### src/rtl/issue_controller_pkg.sv
// Shared encodings for the decode/issue boundary and the issue controller state type.
package issue_controller_pkg;

    localparam logic [1:0] WB_NONE  = 2'd0;
    localparam logic [1:0] WB_RD    = 2'd1;
    localparam logic [1:0] WB_ADDR  = 2'd2;

    localparam logic [1:0] JMP_SEQ  = 2'd0;
    localparam logic [1:0] JMP_JUMP = 2'd1;
    localparam logic [1:0] JMP_BR   = 2'd2;

    localparam logic [1:0] MEM_NONE  = 2'd0;
    localparam logic [1:0] MEM_LOAD  = 2'd1;
    localparam logic [1:0] MEM_STORE = 2'd2;

    typedef enum logic [1:0] {
        ST_RUN   = 2'd0,
        ST_JWAIT = 2'd1,
        ST_MWAIT = 2'd2,
        ST_HALT  = 2'd3
    } issue_state_e;

    function automatic logic [31:0] reg_bit(input logic [4:0] r);
        logic [31:0] m;
        m    = '0;
        m[r] = 1'b1;
        return m;
    endfunction

endpackage

### src/rtl/issue_controller_scoreboard.sv
// Pending-writeback register scoreboard: one busy bit per architectural register.
// x0 is never marked busy, so it can never produce a hazard.
import issue_controller_pkg::*;

module issue_controller_scoreboard (
    input  logic        clk,
    input  logic        rst,
    input  logic        set_en,
    input  logic [4:0]  set_rd,
    input  logic        clr_en,
    input  logic [4:0]  clr_rd,
    input  logic [31:0] check_mask,
    output logic [31:0] busy_mask,
    output logic        hazard,
    output logic        clr_hit
);

    logic [31:0] busy_q;
    logic [31:0] busy_d;

    always_ff @(posedge clk) begin
        if (rst) begin
            busy_q <= '0;
        end else begin
            busy_q <= busy_d;
        end
    end

    // Clear is applied before set so a coinciding set of the same register wins.
    always_comb begin
        busy_d = busy_q;
        if (clr_en) begin
            busy_d = busy_d & ~reg_bit(clr_rd);
        end
        if (set_en) begin
            busy_d = busy_d | reg_bit(set_rd);
        end
        busy_d[0] = 1'b0;
    end

    assign busy_mask = busy_q;
    assign hazard    = |(check_mask & busy_q);
    assign clr_hit   = clr_en && (clr_rd != 5'd0) && busy_q[clr_rd];

endmodule

### src/rtl/issue_controller.sv
// Issue sequencer between decode and execute: scoreboard hazard stall, inflight
// limit, serialisation of control-flow and memory ops, and sticky halt on fault.
import issue_controller_pkg::*;

module issue_controller #(
    parameter int MAX_INFLIGHT = 4,
    parameter int CNT_W        = 4
) (
    input  logic             clk,
    input  logic             rst,
    input  logic             dec_valid,
    input  logic [31:0]      dec_active_reg,
    input  logic [4:0]       dec_rd,
    input  logic [1:0]       dec_wb_op,
    input  logic [1:0]       dec_jmp_op,
    input  logic [1:0]       dec_mem_op,
    input  logic             dec_fault,
    output logic             dec_ready,
    output logic             issue_valid,
    input  logic             issue_ready,
    input  logic             wb_valid,
    input  logic [4:0]       wb_rd,
    input  logic             jmp_resolved,
    input  logic             mem_done,
    output logic [31:0]      busy_mask,
    output logic [CNT_W-1:0] inflight,
    output logic             halted,
    output logic [1:0]       dbg_state
);

    localparam logic [CNT_W-1:0] MAX_CNT = CNT_W'(MAX_INFLIGHT);

    issue_state_e     state_q;
    issue_state_e     state_d;
    logic [CNT_W-1:0] inflight_q;
    logic             hazard;
    logic             clr_hit;
    logic             fire;
    logic             set_en;

    issue_controller_scoreboard u_scoreboard (
        .clk        (clk),
        .rst        (rst),
        .set_en     (set_en),
        .set_rd     (dec_rd),
        .clr_en     (wb_valid),
        .clr_rd     (wb_rd),
        .check_mask (dec_active_reg),
        .busy_mask  (busy_mask),
        .hazard     (hazard),
        .clr_hit    (clr_hit)
    );

    always_ff @(posedge clk) begin
        if (rst) begin
            state_q <= ST_RUN;
        end else begin
            state_q <= state_d;
        end
    end

    always_comb begin
        state_d = state_q;
        case (state_q)
            ST_RUN: begin
                if (dec_valid && dec_fault) begin
                    state_d = ST_HALT;
                end else if (fire) begin
                    if (dec_jmp_op != JMP_SEQ) begin
                        state_d = ST_JWAIT;
                    end else if (dec_mem_op != MEM_NONE) begin
                        state_d = ST_MWAIT;
                    end
                end
            end
            ST_JWAIT: if (jmp_resolved) state_d = ST_RUN;
            ST_MWAIT: if (mem_done) state_d = ST_RUN;
            ST_HALT:  state_d = ST_HALT;
            default:  state_d = ST_RUN;
        endcase
    end

    // Handshake: issue_valid depends only on current inputs and registered state and
    // never on issue_ready; an instruction transfers on issue_valid && issue_ready,
    // and dec_ready mirrors that transfer so the decoder holds its inputs until then.
    always_comb begin
        issue_valid = (state_q == ST_RUN) && dec_valid && !dec_fault && !hazard
                      && (inflight_q < MAX_CNT)
                      && !((dec_wb_op != WB_NONE) && (inflight_q == MAX_CNT));
        fire        = issue_valid && issue_ready;
        dec_ready   = fire;
        set_en      = fire && (dec_wb_op != WB_NONE) && (dec_rd != 5'd0);
        halted      = (state_q == ST_HALT);
    end

    always_ff @(posedge clk) begin
        if (rst) begin
            inflight_q <= '0;
        end else begin
            case ({set_en, clr_hit})
                2'b10:   inflight_q <= inflight_q + CNT_W'(1);
                2'b01:   inflight_q <= inflight_q - CNT_W'(1);
                default: inflight_q <= inflight_q;
            endcase
        end
    end

    assign inflight  = inflight_q;
    assign dbg_state = state_q;

endmodule

### config.mk
export PLATFORM = asap7
export DESIGN_NAME = issue_controller
export DESIGN_NICKNAME = d
export VERILOG_FILES = /design/src/rtl/issue_controller_pkg.sv /design/src/rtl/issue_controller_scoreboard.sv /design/src/rtl/issue_controller.sv
export SDC_FILE = /design/constraint.sdc
export NUM_CORES = 1
export LEC_CHECK = 0
export ABC_AREA = 1
export BUFFER_PORTS_ARGS = -buffer_cell BUFx4_ASAP7_75t_R
export CAP_MARGIN = 0
export CORE_MARGIN = 2
export CORE_UTILIZATION = 30
export CORNER = BC
export CTS_BUF_LIST = BUFx16f_ASAP7_75t_R
export DETAILED_ROUTE_END_ITERATION = 10
export PLACE_DENSITY_LB_ADDON = 0.1
export REMOVE_ABC_BUFFERS = 1
export SETUP_SLACK_MARGIN = 5.0
export SYNTH_ARGS = -nofsm -noshare
export SYNTH_HDL_FRONTEND = slang
export SYNTH_SLANG_ARGS = --single-unit
### constraint.sdc
# times in ps, capacitances in fF
create_clock -name clk -period 810 [get_ports clk]
set_input_delay 0 -clock clk [delete_from_list [all_inputs] [get_ports clk]]
set_output_delay 0 -clock clk [all_outputs]
set_load 2 [all_outputs]
==> metrics.txt, run 1 <==
outcome finished clean; mean post-synth cell area 0.107 um2; Clock Skew between 3 and 4 ps; clock-pin transition on the worst setup and hold timing paths 9 ps; cell area after synthesis 48.5 um2; Initial Utilization 0.309; Clock Latency Late Sink 34 ps; CP startpoint kind flip-flop; Core Box Area about 160 um2; postcts setup bufs 0; GR Overflow Total 0; CP required between 800 and 900 ps; Total GRT Usage 0.0641; Die Area 279 um2; Worst Tran Pin Value around 200 ps; routed vias 4086; Die Y between 15 and 20 um; fillcell total slightly below 900; fin nets 591; post-route minimum period ~300 ps; wire length on M2 597 um; CTS tree built; hold_sp issue_ready; GPL Wtd Cong about 0.56; max cap viols 0; Layout area overhead 25.8%; Endpoint, Worst Hold inflight[3]; Max Slew Vio Count 0; RR Endpoint inflight[2]; cell leakage power 40.2 nW; Worst Hold Class input port to flip-flop; Yosys warnings 1; setup violators final 0; clock root buffer BUFx16f; H-tree levels 2; chip width about 17 um; Avg WL per Cell around 2.4 um; RSZ-0062 raised after global routing false; PortBufs 94; period utilization 0.367; P per Cell Area 4010 mW/mm2; area share of xor/xnor cells in the synthesized design 0; Slew HR 0.370; Top Ports slightly below 100; first drt pass iteration count 3; commonest cells after routing, fill and taps aside BUFx4 (94), NAND2x1 (75), INVx1 (62); Buf/Inv on CP 3; post-synth cell types 28; CTS buffer count 5; fraction of layout cells with a size suffix above 1 0.299; RR Startpoint dbg_state[1]; WL M4 111 um; Hold Buf Count CTS 4; peak supply drop 1290 uV; CTS Sinks 37; adder-cell share of the synthesized area 0.00421; most common cell after layout, fill and taps aside BUFx4; setup TNS 0 ps; Iter 0 DRT Violations 76; Worst path max stage delay 49 ps; first-pass GRT wire length 2190 um; Post-DRT Antenna Nets 0; main combinational cell family by area after synthesis simple AND/OR/NAND/NOR gates; Resized Gates After CTS 0; largest net degree at the start of global routing 33; CP Data Arrival Time around 320 ps; Cell Chain, Critical Path NAND2x1 -> INVx1 -> NAND2x1 -> NOR2x1 -> NAND2x1 -> NOR3x1 -> NAND3x2 -> OAI21x1 -> INVx2 -> FAx1 -> INVx1 -> NOR2x1 -> OAI21x1 -> NAND2x1 -> NOR2x1; Simple-Gate Fraction of Synth Area 0.384; Critical path origin dbg_state[1]; final wirelength 1500 um; ant diodes 0; final hold viol count 0; HPWL after DPL 1250 um; R2R cell count 15; Worst setup EP type flip-flop; row count 46; vias in the first global route between 3k and 4k; Critical Setup Path Class flip-flop to flip-flop; DR WL M3 697 um; critical path's slowest cell DFFHQNx1; FMAX 3360 MHz; post-synthesis compound-gate area fraction 0.274; Mapped Cells 452; Worst Path Max Fanout 6; fin util 0.389; Hold Path Stages 4; DR DRC count 0; cell mode on critical path NAND2x1; Largest delay share family, worst path simple AND/OR/NAND/NOR gates; Avg Vias per Cell around 6.5; Clock Path Buffers 2; r2r setup slk roughly 500 ps; sequential-to-total area share from yosys stat 0.222; FF+latch count, synth 37
==> routing by layer <==
metal / GRT usage / up-vias / share of wire
M2: 0.137 / 2188 / 0.40
M1: - / 1619 / -
M5: 0.0263 / 2 / 0.058
M4: 0.0213 / 64 / 0.074
M3: 0.127 / 213 / 0.47
M7: 0 / - / 0
M6: 0 / 0 / 0.0013
==> state kept, by name, indices dropped and copies added (netlist names) <==
signal and count:
u_scoreboard.busy_mask 31, inflight 4, dbg_state 2
==> through the flow <==
step	std cells	hold WS [ps]	setup slack (ps)	instance area [um2]	total power [mW]
2_1_floorplan	429	-5.27	539	46.4	0.120
3_3_place_gp	615	17.1	512	58.7	0.144
3_5_place_dp	615	17.9	509	58.7	0.144
4_1_cts	627	6.22	510	61.0	0.246
5_1_grt	627	7.60	500	61.0	0.251
6_report	627	7.22	513	61.0	0.245
==> cells by family (layout without fill, tap and decap cells) <==
group | count (synthesis) | count (layout)
buffers and inverters | 97 | 180
other | 1 | 1
AND/OR/NAND/NOR | 199 | 199
flip-flops | 37 | 37
adder cells (fa/ha/maj) | 1 | 1
AO/OA/AOI/OAI | 117 | 117
==> area by class of cell <==
| type | count | area [um2] | share of cell area |
|---|---|---|---|
| tie cells | 1 | 0.0437 | 0.000717 |
| inverters | 74 | 3.48 | 0.0571 |
| well taps | 92 | 2.68 | 0.0440 |
| clock buffers | 6 | 1.92 | 0.0315 |
| flip-flops and latches | 37 | 10.8 | 0.177 |
| clock inverters | 2 | 0.131 | 0.00215 |
| multi-input cells | 317 | 32.1 | 0.526 |
| repair buffers | 98 | 9.89 | 0.162 |
==> power breakdown <==
group          switching [mW]  internal [mW]  total, mW  leakage (nW)
Sequential            0.00314         0.0728     0.0760          6.10
Clock                  0.0340         0.0682      0.102          2.04
Combinational          0.0377         0.0286     0.0663          32.0
Total                  0.0748          0.170      0.245          40.2
==> worst register-to-register path, stage delays in order (launching register included) <==
cell and delay, ps:
DFFHQNx1 49, NAND2x1 26, INVx1 19, NAND2x1 13, NOR2x1 9, NAND2x1 13
NOR3x1 19, NAND3x2 22, OAI21x1 20, INVx2 14, FAx1 22, INVx1 13
NOR2x1 15, OAI21x1 14, NAND2x1 8, NOR2x1 10
==> worst max path at each step <==
stage,end,slack [ps],cells past startpoint
floorplan,inflight[2],539,15
global placement,inflight[2],512,15
detailed placement,inflight[2],509,15
CTS,inflight[2],510,15
global route,inflight[2],500,15
finish,inflight[2],513,15
==> synth_stat cells <==
| cell | number | area share |
|---|---|---|
| AO22x1 | 6 | 0.016 |
| AO21x1 | 10 | 0.018 |
| NOR2x2 | 2 | 0.0060 |
| TIELOx1 | 1 | 0.00090 |
| FAx1 | 1 | 0.0042 |
| INVx1 | 62 | 0.056 |
| NOR3x1 | 5 | 0.017 |
| BUFx2 | 17 | 0.026 |
| OAI21x1 | 16 | 0.038 |
| INVx2 | 10 | 0.012 |
| OR5x1 | 3 | 0.0072 |
| NOR2x1 | 49 | 0.088 |
| NAND2x1 | 75 | 0.14 |
| BUFx6f | 6 | 0.018 |
| AOI22x1 | 4 | 0.012 |
| AND3x1 | 47 | 0.085 |
| OAI22x1 | 5 | 0.015 |
| INVx6 | 1 | 0.0024 |
| AOI21x1 | 46 | 0.11 |
| OA21x2 | 30 | 0.063 |
| OR3x1 | 3 | 0.0054 |
| AND2x2 | 7 | 0.013 |
| INVx3 | 1 | 0.0015 |
| NAND3x1 | 5 | 0.017 |
| NAND3x2 | 1 | 0.0060 |
| DFFHQNx1 | 37 | 0.22 |
| OR2x2 | 1 | 0.0018 |
| AND2x4 | 1 | 0.0030 |
Power figures use the tool's default switching activity.
==> run 2: changes to the inputs <==
ABC_AREA = 0   (was 1)
clock period = 270 ps   (was 810 ps; I/O delays follow)
==> metrics.txt, run 2 <==
RSZ-0062 raised after global routing true; fin nets 546; CP startpoint kind flip-flop; most common cell in the synthesized netlist AO21x1; Post-synth ARST share 0; cell area after synthesis 41.2 um2; cell leakage power 43.2 nW; Slew HR 0.750; CTS buffer count 5; Avg WL per Cell approximately 2.5 um; Yosys top cell area share 0.262; CTS Sinks 37; clock share of power 0.452; post-route minimum period approximately 270 ps; internal power 0.498 mW; first-pass GRT wire length 2070 um; Total GRT Usage 0.0685; DR WL M3 630 um; Die Y 15.7 um; FMAX 3740 MHz; Layout area overhead 38.9%; Place WS -2.66 ps; post-synth cell types 32; Avg Vias per Cell ~6.7; GR Overflow Total 0; GPL Wtd Cong around 0.60; Net Switching approximately 0.17 mW; vias in the first global route 3504; clock-pin transition on the worst setup and hold timing paths 9 ps; Clock Path Buffers 2; ranking of synthesized cells by area DFFHQNx1 (26%), AO21x1 (11%), AND2x2 (9.3%), AOI21x1 (9.1%), AND3x1 (6.6%); CP required 293 ps; ant diodes 0; period utilization 0.990; Worst Hold Class input port to flip-flop; commonest cells after routing, fill and taps aside BUFx4 (94), AO21x1 (52), AND2x2 (44); chip width between 15 and 20 um; RR Startpoint u_scoreboard.busy_mask[27]; outcome finished clean; Yosys warnings 1; CP Data Arrival Time 290 ps; CTS tree built; HPWL after DPL ~1200 um; final wirelength 1430 um; Mapped Cells 368; Largest register FFs 31; Worst Tran Pin Value approximately 80 ps; Clock Skew 3.03 ps; DR DRC count 0; Post-DRT Antenna Nets 0; Sequential Power Share 0.329; fillcell total 740; most common library cells after synthesis AO21x1 (52), AND2x2 (44), DFFHQNx1 (37); most common cell after layout, fill and taps aside BUFx4; peak supply drop 4510 uV; Die Area 247 um2; setup violators final 0; FF+latch count, synth 37; max cap viols 0; clock root buffer BUFx16f; Worst setup EP type flip-flop; WL M4 146 um; H-tree levels 2; fraction of layout cells with a size suffix above 1 0.480; Worst Path Max Fanout 2; P per Cell Area 11700 mW/mm2; Core Box Area 132 um2; first drt pass iteration count 3; routed vias 3846; setup ws final between 2 and 3 ps; Sw Ratio 0.255; Critical path origin u_scoreboard.busy_mask[27]; RR Endpoint inflight[2]; CP Capture Point inflight[2]; PortBufs 94; Clock Latency Late Sink approximately 33 ps; overall power 0.669 mW; Most used DFF post-synth DFFHQNx1; Logic pwr share 0.219; row count 42; Iter 0 DRT Violations 57; r2r setup slk approximately 2.7 ps; wire length on M2 between 600 and 700 um; Max Slew Vio Count 0; R2R cell count 11; Critical Setup Path Class flip-flop to flip-flop; Synth area leader DFFHQNx1; Initial Utilization 0.312; final hold viol count 0; Top Ports slightly below 100; sequential-to-total area share from yosys stat 0.262; mean post-synth cell area 0.112 um2; largest net degree at the start of global routing 28
run 2: layout make-up:
type                            instances  area (um2)  share of cell area
Sequential cell                        37        10.8               0.189
Clock buffer                            6        1.92              0.0336
Tap cell                               84        2.45              0.0428
Multi-Input combinational cell        253        25.6               0.447
Clock inverter                          2       0.131             0.00229
Tie cell                                1      0.0437            0.000764
Timing Repair Buffer                  139        13.6               0.238
Inverter                               52        2.67              0.0466
run 2: worst min-delay path by stage:
stage               start  depth (start not counted)  slack (ps)           to
global route          rst                          4           1  inflight[2]
finish                rst                          4           2  inflight[2]
CTS                   rst                          4         0.8  inflight[2]
floorplan             rst                          1          -5  inflight[2]
detailed placement    rst                          2          12  inflight[2]
global placement      rst                          2          12  inflight[2]
run 2: stage by stage:
step	cells	hold slack (ps)	utilization	instance area [um2]	TNS, ps
6_report	574	1.57	0.433	57.2	0
5_1_grt	574	1.01	0.433	57.2	-5.00
4_1_cts	570	0.804	0.430	56.9	0
3_5_place_dp	560	12.1	0.413	54.7	-2.66
3_3_place_gp	560	12.4	0.413	54.7	0
2_1_floorplan	343	-5.27	-	39.1	-30.0
run 2: power by group through the flow:
stage	combinational, mW	clock, mW	sequential (mW)
2_1_floorplan	0.0731	0	0.228
3_3_place_gp	0.142	0	0.225
3_5_place_dp	0.142	0	0.225
4_1_cts	0.143	0.305	0.220
5_1_grt	0.153	0.312	0.220
6_report	0.147	0.302	0.220
run 2: what timing repair did:
item | CTS | global route
hold endpoints to repair | 1 | 0
gates resized for setup | 0 | 1
hold buffers | 2 | 0
setup buffers | 0 | 4
gates cloned | 0 | 0
endpoints found under the setup margin | 1 | 2
pin swaps | 0 | 2
run 2: cell families after synthesis:
logic type / Yosys count / synth area share
simple gates: 133 / 0.305
compound gates: 117 / 0.303
buf+inv: 77 / 0.116
flops: 37 / 0.262
xor+xnor: 2 / 0.00849
fa+ha+maj: 1 / 0.00495
other cells: 1 / 0.00106
run 2: per-layer routing:
| layer | global-route usage | part of all wire | vias up |
|---|---|---|---|
| M3 | 0.128 | 0.44 | 245 |
| M5 | 0.0182 | 0.034 | 0 |
| M1 | - | - | 1500 |
| M6 | 0 | 0 | 0 |
| M2 | 0.159 | 0.42 | 2059 |
| M7 | 0 | 0 | - |
| M4 | 0.0288 | 0.10 | 42 |
run 2: critical path, cell delays in order (launching register included):
cell and delay, ps:
DFFHQNx1 41, INVx2 7, AO22x1 25, OR4x1 26
OR5x1 32, OR4x1 28, NAND2x1 12, INVx1 10
FAx1 24, NOR3x1 17, OR3x1 24, AOI21x1 9
